<file path="src/rtl/asip_pkg.sv">
// asip_pkg: shared constants and types for the ASIP front end.
// Contents: halt opcode, PcWriteEn one-hot masks, bubble word,
// and the fetch FSM state encoding (fetch_state_t).
package asip_pkg;

  localparam int unsigned OPCODE_W = 4;
  localparam int unsigned PCW_W    = 3;

  localparam logic [OPCODE_W-1:0] OP_HALT = 4'hE;

  localparam logic [PCW_W-1:0] PCW_JMP = 3'b100;
  localparam logic [PCW_W-1:0] PCW_JE  = 3'b010;
  localparam logic [PCW_W-1:0] PCW_JNE = 3'b001;

  localparam logic [15:0] BUBBLE_INSTR = 16'h0000;

  // Fixed state codes kept as plain constants for legacy tools.
  localparam logic [1:0] FS_BOOT = 2'd0;
  localparam logic [1:0] FS_RUN  = 2'd1;
  localparam logic [1:0] FS_HALT = 2'd2;

  typedef enum logic [1:0] {
    ST_BOOT = FS_BOOT,
    ST_RUN  = FS_RUN,
    ST_HALT = FS_HALT
  } fetch_state_t;

endpackage

</file>
<file path="src/rtl/branch_unit.sv">
// branch_unit: combinational branch resolution for jmp/je/jne.
// Ports:
//   pc_write_en  in  3  decoder PcWriteEn (jmp/je/jne one-hot masks)
//   zero_flag    in  1  Z flag
//   take_branch  out 1  branch is taken this cycle
module branch_unit
  import asip_pkg::*;
(
  input  logic [PCW_W-1:0] pc_write_en,
  input  logic             zero_flag,
  output logic             take_branch
);

  logic jmp_hit;
  logic je_hit;
  logic jne_hit;

  // All variants share one target, so any satisfied condition takes the branch.
  always_comb begin
    jmp_hit     = |(pc_write_en & PCW_JMP);
    je_hit      = (|(pc_write_en & PCW_JE)) && zero_flag;
    jne_hit     = (|(pc_write_en & PCW_JNE)) && !zero_flag;
    take_branch = jmp_hit || je_hit || jne_hit;
  end

endmodule

</file>
<file path="src/rtl/fetch_stage.sv">
// fetch_stage: instruction fetch for the vectorial ASIP. Owns the PC, reads
// the combinational ROM and fills the IF/ID register feeding the decoder.
// Ports:
//   clk, rst (sync, active-high), stall (freezes everything)
//   pc_write_en, branch_target, zero_flag : branch resolution inputs from ID
//   imem_addr / imem_rdata                : combinational ROM interface
//   instruction, instr_valid, instr_pc    : IF/ID register
//   halted                                : FSM is in HALT
// Optional macro FETCH_PERF_CNT_EN adds fetch_count / flush_count (16-bit,
// saturating).
module fetch_stage
  import asip_pkg::*;
#(
  parameter int unsigned PC_W    = 8,
  parameter int unsigned INSTR_W = 16
) (
  input  logic               clk,
  input  logic               rst,
  input  logic               stall,
  input  logic [2:0]         pc_write_en,
  input  logic [PC_W-1:0]    branch_target,
  input  logic               zero_flag,
  output logic [PC_W-1:0]    imem_addr,
  input  logic [INSTR_W-1:0] imem_rdata,
  output logic [INSTR_W-1:0] instruction,
  output logic               instr_valid,
  output logic [PC_W-1:0]    instr_pc,
  output logic               halted
`ifdef FETCH_PERF_CNT_EN
  ,
  output logic [15:0]        fetch_count,
  output logic [15:0]        flush_count
`endif
);

  fetch_state_t       state_q, state_d;
  logic [PC_W-1:0]    pc_q, pc_d;
  logic [INSTR_W-1:0] instr_q, instr_d;
  logic               valid_q, valid_d;
  logic [PC_W-1:0]    ipc_q, ipc_d;
  logic               halted_q, halted_d;
  logic               take_branch;
  logic               capture;
  logic               flush;

  branch_unit u_branch_unit (
    .pc_write_en (pc_write_en),
    .zero_flag   (zero_flag),
    .take_branch (take_branch)
  );

  // Next-state and IF/ID update; stall leaves every *_d at its *_q value.
  always_comb begin
    state_d = state_q;
    pc_d    = pc_q;
    instr_d = instr_q;
    valid_d = valid_q;
    ipc_d   = ipc_q;
    capture = 1'b0;
    flush   = 1'b0;
    if (!stall) begin
      case (state_q)
        ST_BOOT: state_d = ST_RUN;
        ST_RUN: begin
          if (take_branch) begin
            // Wrong-path word is dropped, even a halt opcode.
            pc_d    = branch_target;
            instr_d = INSTR_W'(BUBBLE_INSTR);
            valid_d = 1'b0;
            flush   = 1'b1;
          end else begin
            instr_d = imem_rdata;
            valid_d = 1'b1;
            ipc_d   = pc_q;
            pc_d    = pc_q + PC_W'(1);
            capture = 1'b1;
            if (imem_rdata[INSTR_W-1 -: OPCODE_W] == OP_HALT) state_d = ST_HALT;
          end
        end
        ST_HALT: valid_d = 1'b0;
        default: state_d = ST_BOOT;
      endcase
    end
    halted_d = (state_d == ST_HALT);
  end

  // State and IF/ID registers.
  always_ff @(posedge clk) begin
    if (rst) begin
      state_q  <= ST_BOOT;
      pc_q     <= '0;
      instr_q  <= '0;
      valid_q  <= 1'b0;
      ipc_q    <= '0;
      halted_q <= 1'b0;
    end else begin
      state_q  <= state_d;
      pc_q     <= pc_d;
      instr_q  <= instr_d;
      valid_q  <= valid_d;
      ipc_q    <= ipc_d;
      halted_q <= halted_d;
    end
  end

  assign imem_addr   = pc_q;
  assign instruction = instr_q;
  assign instr_valid = valid_q;
  assign instr_pc    = ipc_q;
  assign halted      = halted_q;

`ifdef FETCH_PERF_CNT_EN
  localparam int unsigned CNT_W = 16;

  logic [CNT_W-1:0] fetch_q;
  logic [CNT_W-1:0] flush_q;

  // Saturating event counters; capture/flush are already stall-gated.
  always_ff @(posedge clk) begin
    if (rst) begin
      fetch_q <= '0;
      flush_q <= '0;
    end else begin
      if (capture && (fetch_q != {CNT_W{1'b1}})) fetch_q <= fetch_q + CNT_W'(1);
      if (flush && (flush_q != {CNT_W{1'b1}}))   flush_q <= flush_q + CNT_W'(1);
    end
  end

  assign fetch_count = fetch_q;
  assign flush_count = flush_q;
`else
  logic unused_cnt;
  assign unused_cnt = capture ^ flush;
`endif

endmodule

</file>
<file path="config.mk">
export PLATFORM = ihp-sg13g2
export DESIGN_NAME = fetch_stage
export DESIGN_NICKNAME = d
export VERILOG_FILES = /design/src/rtl/asip_pkg.sv /design/src/rtl/branch_unit.sv /design/src/rtl/fetch_stage.sv
export SDC_FILE = /design/constraint.sdc
export NUM_CORES = 1
export LEC_CHECK = 0
export BUFFER_PORTS_ARGS = -buffer_cell sg13g2_buf_4
export CAP_MARGIN = 30
export CORE_ASPECT_RATIO = 0.9
export CORE_UTILIZATION = 56
export DETAILED_ROUTE_END_ITERATION = 6
export GPL_TIMING_DRIVEN = 0
export PLACE_DENSITY_LB_ADDON = 0.1
export RECOVER_POWER = 100
export SLEW_MARGIN = 10
export SYNTH_ARGS = -nofsm -noshare
export SYNTH_HDL_FRONTEND = slang
export SYNTH_SLANG_ARGS = --single-unit
</file>
<file path="constraint.sdc">
create_clock -name clk -period 2.05 [get_ports clk]
set_input_delay 0.41 -clock clk [delete_from_list [all_inputs] [get_ports clk]]
set_output_delay 0.41 -clock clk [all_outputs]
set_load 0.03 [all_outputs]
</file>
==> metrics.cfg, run 1 <==
[timing]
clock_skew_ps = 5.43
drv_slew = 0
fmax_mhz = 635
setup_viol = 0
drv_fanout = 0
setup_slack_ps = 475
finalHoldViolCount = 0
rsz0062_at_grt = false
worstMarginPinSlew_ps = 202
setup_tns_ps = 0
relSlewSlack_pct = 91.9
min_period_ps = 1580
finalCritPeriodShare_pct = 76.8

[routing]
via_per_inst = 5.59
drt_pass1_iterations = 4
drc = 0
num_vias = 1885
drtIter0Drc = 83
post_drt_wl_per_cell_um = 23.3
routed_wl_um = 7840
ant_nets = 0

[hold_path]
hold_path_depth = 2
hp-class = reg2reg

[floorplanning]
initial_core_util_pct = 57.8
die_h_um = 109
fp.dieW_um = 117
num_rows = 19
coreArea_um2 = 5830
tapCellCount = 0
die-area_um2 = 12700
pin_count = 65

[final_layout]
antenna_cells = 0
final_common_cell = buf_1
final_nets = 366
syn2layout_area_growth_pct = 34.7
final_cell_mix = 62 x buf_1, 39 x buf_4, 36 x dfrbpq_1, 36 x tiehi, 32 x a21oi_1
utilization_pct = 77.8
fin_area_um2 = 4530
fin_cells = 337
nFillCells = 291
drive_gt1_share_pct = 12.8

[placement]
dp_hpwl_um = 6300
numPortBuffers = 64
dpl_cell_area_um2 = 4670
dp.cells = 324
gp_congestion = 0.519
post-place-ws_ps = 435

[critical_path]
crit_required_ps = 2140
r2r-end = instr_pc[2]
worst-path-stages = 7
cp-end-kind = flip-flop
rrSetupSlack_ps = 690
r2r-start = state_q[0]
crit_buf_inv = 3
critical_path.max_stage_delay_ps = 430
path_class = in2reg
crit_fanout = 8
arrival_ps = 1660
crit_path_start = zero_flag
rr_worst_depth = 7
crit_path_start_kind = input port
crit_top_cell = buf_1
path_cells = buf_1, mux2_1, nor2_1, dlygate4sd3_1, buf_1, nand3_1, a21oi_1
slowest_stage = dlygate4sd3_1
crit_path_end = instruction[6]
cpLargestDelayFamily = buffers and inverters

[clocking]
post_cts_resized = 0
cts-root-buf = buf_4
insertion_delay_ps = 220
htree_levels = 3
path_clk_slew_ps = 40
clockBufferDepth = 2
cts_buffers = 9
cts_hold_buffers = 0
cts.sinks = 36
cts_tree = built
postCtsSetupRepairBufs = 0

[synthesis]
synth_warnings = 1
ys_seq_area_share_pct = 52.4
yosysUniqueCellTypes = 27
ys_dominant_reg_cell = dfrbpq_1
ys_ff_latch = 36
netlist_area_um2 = 3370
syn_inst = 208
postSynthAreaPerCell_um2 = 16.2

[power]
power.switching_w = 0.000251
clkPwrFrac_pct = 22.8
p_seq_share_pct = 67.6
ir_drop_uv = 2440
power_density_nw_per_um2 = 318
p_comb_share_pct = 9.6
p_int_w = 0.00119
swShare_pct = 17.4
leakagePower_nw = 100

[grt]
grt_pass1_wl_um = 12700
grt.total_usage_pct = 8.91
grt_pass1_vias = 1932
grt_max_degree = 9
grt_overflow = 0
antenna_found_initial = 0

[job]
cap_violations = 0

[run_status]
outcome = finished clean

-- synth_stat cells (4+ instances only) --
| library cell | instances | area [µm²] |
|---|---|---|
| nor4_1 | 4 | 43.5 |
| o21ai_1 | 25 | 227 |
| inv_1 | 6 | 32.7 |
| nor2b_1 | 4 | 36.3 |
| buf_1 | 6 | 43.5 |
| nor3_1 | 4 | 36.3 |
| nand3_1 | 27 | 245 |
| buf_2 | 7 | 63.5 |
| a221oi_1 | 5 | 72.6 |
| a21oi_1 | 32 | 290 |
| dfrbpq_1 | 36 | 1760 |
| nand2_1 | 22 | 160 |
-- layout make-up --
type / instances / area [µm²] / area share, %
sequential: 36 / 1760 / 38.9
buffer: 16 / 140 / 3.08
clock inverter: 4 / 21.8 / 0.480
clock buffer: 9 / 131 / 2.88
tie: 36 / 261 / 5.76
timing repair buffer: 81 / 798 / 17.6
inverter: 6 / 32.7 / 0.720
multi-input combinational: 149 / 1390 / 30.6
-- tightest hold or removal path: stages (launching register included) --
cell,delay (ps)
dfrbpq_1,180
nand2_1,40
a21oi_1,50
-- per-layer routing --
layer,vias to the layer above,routed length (µm),global-route usage [%]
Metal4,4,380,0
Metal5,-,54,0
Metal2,826,3960,23.6
Metal1,998,-,-
Metal3,57,3450,13.4
-- how the worst min path moves through the flow --
stage	slack, ps	startpoint	to
after detailed placement	290	instruction[5]	instruction[5]
after global placement	280	instruction[5]	instruction[5]
after floorplan	300	state_q[0]	state_q[0]
final	290	instruction[5]	instruction[5]
after CTS	300	instruction[10]	instruction[10]
after global routing	310	instruction[10]	instruction[10]
-- sequential cells by signal, indices dropped and copies added (netlist names) --
register,count
instr_pc,8
state_q,2
instruction,16
imem_addr,8
instr_valid,1
halted,1
-- stage by stage --
| stage | total power, W | hold slack, ps |
|---|---|---|
| final | 0.00144 | 292 |
| after global routing | 0.00149 | 312 |
| after CTS | 0.00146 | 297 |
| after detailed placement | 0.00113 | 286 |
| after global placement | 0.00112 | 285 |
| after floorplan | 0.00106 | 303 |
-- power groups by stage --
| stage | combinational [W] | clock (W) | sequential, W |
|---|---|---|---|
| final | 0.000138 | 0.000328 | 0.000974 |
| after detailed placement | 0.000149 | 0 | 0.000985 |
| after global routing | 0.000152 | 0.000369 | 0.000974 |
| after floorplan | 0.0000634 | 0 | 0.000994 |
| after CTS | 0.000150 | 0.000338 | 0.000974 |
| after global placement | 0.000137 | 0 | 0.000986 |
-- kinds of logic (layout without fill, tap and decap cells) --
group           count (synthesis)  after routing  synth area share [%]
simple gates                   82             82                  22.0
compound gates                 66             66                  18.9
flops                          36             36                  52.4
buf+inv                        22            116                  5.98
other cells                     1             36                 0.216
mux                             1              1                 0.539
(Power assumes the default switching activity.)
==> run 2, diff against run 1 <==
- CORE_UTILIZATION: 56 -> 47
- clock period: 2.05 -> 1.34 ns (I/O delays scaled with it)
==> run 2 against run 1 <==
Critical path depth is the same. Wire length grew 0.41%. Worst setup slack lost 350 ps. Clock skew grew 0.75 ps. First-iteration DRC count grew 61%. Final area is essentially flat. Final cell count is the same. Utilization shrank 10 points. Via count shrank 0.74%.
==> metrics.cfg, run 2 (synthesis gave the netlist of run 1 again) <==
[clocking]
cts_tree = built  ; unchanged
clockBufferDepth = 2  ; unchanged
cts_buffers = 9  ; unchanged
cts-root-buf = buf_4  ; unchanged
insertion_delay_ps = 230  ; was 220 ps
postCtsSetupRepairBufs = 0  ; unchanged
cts.sinks = 36  ; unchanged
htree_levels = 3  ; unchanged
path_clk_slew_ps = 40  ; about the same

[job]
cap_violations = 0  ; unchanged

[power]
ir_drop_uv = 6450  ; was 2440 µV
clkPwrFrac_pct = 23.2  ; was 22.8%
power.switching_w = 0.000398  ; was 0.000251 W
p_comb_share_pct = 9.6  ; about the same
total_power_w = 0.00222  ; was 0.00144 W
p_seq_share_pct = 67.2  ; was 67.6%
swShare_pct = 17.9  ; was 17.4%
power_density_nw_per_um2 = 488  ; was 318 nW/µm²
p_int_w = 0.00182  ; was 0.00119 W
leakagePower_nw = 154  ; was 100 nW

[final_layout]
antenna_cells = 0  ; unchanged
final_common_cell = buf_1  ; unchanged
final_nets = 366  ; unchanged
fin_area_um2 = 4540  ; was 4530 µm²
fin_cells = 337  ; unchanged
syn2layout_area_growth_pct = 34.8  ; was 34.7%
final_cell_mix = 60 x buf_1, 39 x buf_4, 36 x dfrbpq_1, 36 x tiehi, 32 x a21oi_1  ; was 62 x buf_1, 39 x buf_4, 36 x dfrbpq_1, 36 x tiehi, 32 x a21oi_1
largest_register_ffs = 16  ; unchanged
nFillCells = 370  ; was 291
drive_gt1_share_pct = 14.2  ; was 12.8%

[timing]
finalCritPeriodShare_pct = 90.5
finalHoldViolCount = 0  ; unchanged
fmax_mhz = 825
rsz0062_at_grt = false  ; unchanged
clock_skew_ps = 6.18  ; was 5.43 ps
relSlewSlack_pct = 92.4  ; was 91.9%
setup_viol = 0  ; unchanged
setup_slack_ps = 127  ; was 475 ps
drv_fanout = 0  ; unchanged
drv_slew = 0  ; unchanged
min_period_ps = 1210
worstMarginPinSlew_ps = 191  ; was 202 ps
setup_tns_ps = 0  ; unchanged

[critical_path]
crit_fanout = 8  ; unchanged
crit_path_start_kind = flip-flop  ; was input port
rrSetupSlack_ps = 130  ; was 690 ps
crit_top_cell = buf_1  ; unchanged
cpLargestDelayFamily = buffers and inverters  ; unchanged
critical_path.max_stage_delay_ps = 230  ; was 430 ps
slowest_stage = dfrbpq_1  ; was dlygate4sd3_1
crit_buf_inv = 3  ; unchanged
path_cells = nand2b_1, or2_1, buf_1, buf_1, buf_1, o21ai_1, a21oi_1  ; was buf_1, mux2_1, nor2_1, dlygate4sd3_1, buf_1, nand3_1, a21oi_1
worst-path-stages = 7  ; unchanged
arrival_ps = 1320  ; was 1660 ps
cp-end-kind = flip-flop  ; unchanged
path_class = reg2reg  ; was in2reg
rr_worst_depth = 7  ; unchanged
crit_required_ps = 1450  ; was 2140 ps

[hold_path]
hp-class = in2reg  ; was reg2reg
hold_path_depth = 3  ; was 2

[floorplanning]
coreArea_um2 = 6710  ; was 5830 µm²
die_h_um = 115  ; was 109 µm
num_rows = 20  ; was 19
fp.dieW_um = 124  ; was 117 µm
pin_count = 65  ; unchanged
initial_core_util_pct = 50.1  ; was 57.8%
tapCellCount = 0  ; unchanged
die-area_um2 = 14300  ; was 12,700 µm²

[run_status]
outcome = finished clean  ; unchanged

[routing]
drc = 0  ; unchanged
via_per_inst = 5.55  ; was 5.59
post_drt_wl_per_cell_um = 23.4  ; was 23.3 µm
num_vias = 1871  ; was 1,885
drt_pass1_iterations = 4  ; unchanged
ant_nets = 0  ; unchanged
routed_wl_um = 7880  ; was 7840 µm
drtIter0Drc = 134  ; was 83

[placement]
gp_congestion = 0.516  ; was 0.519
dp.cells = 324  ; unchanged
numPortBuffers = 64  ; unchanged
post-place-ws_ps = -170  ; was 435 ps
dpl_cell_area_um2 = 4670  ; unchanged
dp_hpwl_um = 6320  ; was 6300 µm

[grt]
antenna_found_initial = 0  ; unchanged
grt_max_degree = 9  ; unchanged
grt_pass1_vias = 1989  ; was 1,932
grt_pass1_wl_um = 12600  ; was 12,700 µm
grt_overflow = 0  ; unchanged
grt.total_usage_pct = 7.85  ; was 8.91%

run 2: changes by cell type in the layout (fill, tap and decap cells not counted), sizes merged:
cell,previous run,this run
buf,105,106
dlygate4sd3,1,0
run 2: power by group through the flow:
stage / sequential, W / clock, W / combinational [W]
after floorplan: 0.00152 / 0 / 0.0000969
after global placement: 0.00151 / 0 / 0.000211
after detailed placement: 0.00151 / 0 / 0.000228
after CTS: 0.00149 / 0.000523 / 0.000230
after global routing: 0.00149 / 0.000569 / 0.000234
final: 0.00149 / 0.000514 / 0.000213
run 2: timing repair:
| action | CTS | global route |
|---|---|---|
| hold buffers | 0 | 0 |
| endpoints found under the hold margin | 0 | 0 |
| setup endpoints to repair | 0 | 14 |
| gates resized for setup | 0 | 3 |
run 2: worst register-to-register path, stage delays in order, from the launching register on:
cell and delay, ps:
dfrbpq_1 230, nand2b_1 120, or2_1 120, buf_1 110, buf_1 110, buf_1 170
o21ai_1 140, a21oi_1 80
run 2: path summary, 6_finish.rpt:
kind                        from               to
hold reg to reg   instruction[5]   instruction[5]
setup reg to reg      state_q[0]      instr_pc[6]
hold / removal    imem_rdata[11]  instruction[11]
setup / recovery      state_q[0]      instr_pc[6]
run 2: routing by layer:
layer,global-route usage [%],vias up,wire length [µm]
Metal2,19.0,840,4030
Metal4,0,0,151
Metal5,0,-,0
Metal3,13.1,35,3700
Metal1,-,996,-
run 2: cell type report:
cell class | instances | area (µm²) | area share [%]
Sequential cell | 36 | 1760 | 38.9
Multi-Input combinational cell | 149 | 1390 | 30.7
Timing Repair Buffer | 81 | 804 | 17.7
Tie cell | 36 | 261 | 5.76
Clock buffer | 9 | 131 | 2.88
Buffer | 16 | 131 | 2.88
Inverter | 6 | 32.7 | 0.720
Clock inverter | 4 | 21.8 | 0.480
run 2: per-stage QoR:
| stage | utilization, % | hold WS [ps] |
|---|---|---|
| 2_1_floorplan | - | 303 |
| 3_3_place_gp | 67.8 | 285 |
| 3_5_place_dp | 69.6 | 288 |
| 4_1_cts | 71.9 | 205 |
| 5_1_grt | 67.6 | 190 |
| 6_report | 67.6 | 214 |
==> run 3, diff against run 2 <==
- CORE_UTILIZATION: 47 -> 48
- CTS_BUF_LIST: not set -> sg13g2_buf_2 sg13g2_buf_4 sg13g2_buf_8
==> run 3 against run 2 <==
Final cell count unchanged. Sequential share of layout area is the same. Critical path depth grew 1. Die area fell by 1.5%. Critical path type is now in2reg. Largest cell class unchanged. Largest power group unchanged. Highest routed layer unchanged.
==> metrics.cfg, run 3 (synthesis gave the netlist of run 1 again) <==
[job]
cap_violations = 0  ; unchanged

[grt]
antenna_found_initial = 0  ; unchanged
grt_pass1_vias = 1883  ; was 1,989
grt_overflow = 0  ; unchanged
grt_max_degree = 9  ; unchanged
grt_pass1_wl_um = 12500  ; was 12,600 µm
grt.total_usage_pct = 8.25  ; was 7.85%

[placement]
numPortBuffers = 64  ; unchanged
dp_hpwl_um = 6530  ; was 6320 µm
dp.cells = 324  ; unchanged
post-place-ws_ps = -179  ; was -170 ps
gp_congestion = 0.516  ; about the same

[timing]
setup_tns_ps = 0  ; unchanged
finalCritPeriodShare_pct = 92.4  ; was 90.5%
worstMarginPinSlew_ps = 186  ; was 191 ps
fmax_mhz = 808  ; was 825 MHz
min_period_ps = 1240  ; was 1210 ps
clock_skew_ps = 5.90  ; was 6.18 ps
drv_slew = 0  ; unchanged
drv_fanout = 0  ; unchanged
finalHoldViolCount = 0  ; unchanged
rsz0062_at_grt = false  ; unchanged
hold_ws_ps = 216  ; was 214 ps
relSlewSlack_pct = 92.6  ; was 92.4%
setup_slack_ps = 102  ; was 127 ps
setup_viol = 0  ; unchanged

[final_layout]
largest_register_ffs = 16  ; unchanged
syn2layout_area_growth_pct = 34.8  ; unchanged
fin_cells = 337  ; unchanged
seq_area_um2 = 1760  ; unchanged
antenna_cells = 0  ; unchanged
final_nets = 366  ; unchanged
nFillCells = 378  ; was 370
final_common_cell = buf_1  ; unchanged
multi_input_area_um2 = 1390  ; unchanged
drive_gt1_share_pct = 14.2  ; unchanged
final_cell_mix = 60 x buf_1, 39 x buf_4, 36 x dfrbpq_1, 36 x tiehi, 32 x a21oi_1  ; unchanged

[routing]
drc = 0  ; unchanged
via_per_inst = 5.49  ; was 5.55
post_drt_wl_per_cell_um = 23.9  ; was 23.4 µm
drt_pass1_iterations = 4  ; unchanged
drtIter0Drc = 74  ; was 134
routed_wl_um = 8070  ; was 7880 µm
ant_nets = 0  ; unchanged
num_vias = 1849  ; was 1,871

[critical_path]
r2r-start = state_q[0]  ; unchanged
arrival_ps = 1330  ; was 1320 ps
critical_path.max_stage_delay_ps = 190  ; was 230 ps
crit_path_start_kind = input port  ; was flip-flop
rr_worst_depth = 7  ; unchanged
path_class = in2reg  ; was reg2reg
slowest_stage = mux2_1  ; was dfrbpq_1
path_cells = buf_1, mux2_1, nor2_2, buf_2, buf_1, buf_1, nand3_1, a21oi_1  ; was nand2b_1, or2_1, buf_1, buf_1, buf_1, o21ai_1, a21oi_1
crit_fanout = 8  ; unchanged
cpLargestDelayFamily = buffers and inverters  ; unchanged
r2r-end = instr_pc[7]  ; was instr_pc[6]
cp-end-kind = flip-flop  ; unchanged
crit_required_ps = 1430  ; was 1450 ps
crit_top_cell = buf_1  ; unchanged
rrSetupSlack_ps = 110  ; was 130 ps
crit_buf_inv = 4  ; was 3

[hold_path]
whs_endpoint = instruction[4]  ; was instruction[11]
hold_path_depth = 3  ; unchanged
hp-class = in2reg  ; unchanged
hp-start = imem_rdata[4]  ; was imem_rdata[11]

[clocking]
htree_levels = 3  ; unchanged
cts.sinks = 36  ; unchanged
insertion_delay_ps = 230  ; about the same
cts-root-buf = buf_4  ; unchanged
postCtsSetupRepairBufs = 0  ; unchanged
clockBufferDepth = 2  ; unchanged
cts_tree = built  ; unchanged
path_clk_slew_ps = 40  ; about the same
cts_buffers = 9  ; unchanged
cts_hold_buffers = 0  ; unchanged

[power]
ir_drop_uv = 3230  ; was 6450 µV
power_density_nw_per_um2 = 488  ; about the same
total_power_w = 0.00221  ; was 0.00222 W
leakagePower_nw = 146  ; was 154 nW

[floorplanning]
tapCellCount = 0  ; unchanged
coreArea_um2 = 6640  ; was 6710 µm²
initial_core_util_pct = 50.7  ; was 50.1%
pin_count = 65  ; unchanged
die_h_um = 114  ; was 115 µm
fp.dieW_um = 123  ; was 124 µm
num_rows = 20  ; unchanged
die-area_um2 = 14100  ; was 14,300 µm²

[run_status]
outcome = finished clean  ; unchanged

## run 3: cell counts in the layout (fill, tap and decap cells not counted)
No cell type changed its count.
## run 3: final cells by class
class / instances / share of cell area [%]
inverter: 6 / 0.720
timing repair buffer: 81 / 17.7
clock buffer: 9 / 2.88
tie: 36 / 5.76
buffer: 16 / 2.88
sequential: 36 / 38.9
clock inverter: 4 / 0.480
multi-input combinational: 149 / 30.7
## run 3: timing repair
| action | CTS | global route |
|---|---|---|
| hold endpoints to repair | 0 | 0 |
| endpoints found under the setup margin | 0 | 14 |
| resized for setup | 0 | 3 |
## run 3: power breakdown
| group | total, W | switching [W] | internal (W) |
|---|---|---|---|
| Clock | 0.000511 | 0.000256 | 0.000255 |
| Sequential | 0.00149 | 0.0000128 | 0.00148 |
| Combinational | 0.000213 | 0.000125 | 0.0000874 |
## run 3: worst register-to-register path, stage by stage, from the launching register on
cell and delay (ps):
dfrbpq_1 240, nand2b_1 120, or2_1 120, buf_1 110, buf_1 120, buf_1 170
o21ai_1 140, a21oi_1 90
## run 3: routing by layer
layer | wire length, µm | vias up | track usage, % | part of all wire [%]
Metal1 | - | 996 | - | -
Metal4 | 187 | 0 | 0 | 2.3
Metal2 | 4390 | 815 | 22.3 | 54
Metal5 | 0 | - | 0 | 0
Metal3 | 3490 | 38 | 12.3 | 43
## run 3: worst max-delay path by stage
stage / from / endpoint / slack, ps / cells after the start
2_1_floorplan: zero_flag / instruction[4] / 330 / 5
3_3_place_gp: zero_flag / instruction[6] / 110 / 6
3_5_place_dp: zero_flag / instr_pc[7] / -180 / 8
4_1_cts: state_q[0] / instr_pc[3] / 20 / 7
5_1_grt: state_q[0] / instr_pc[7] / 20 / 7
6_report: zero_flag / instr_pc[3] / 100 / 8
## run 3: through the flow
step	cell area, µm²	util [%]
6_report	4540	68.3
5_1_grt	4540	68.3
4_1_cts	4820	72.7
3_5_place_dp	4670	70.4
3_3_place_gp	4550	68.5
2_1_floorplan	3620	-
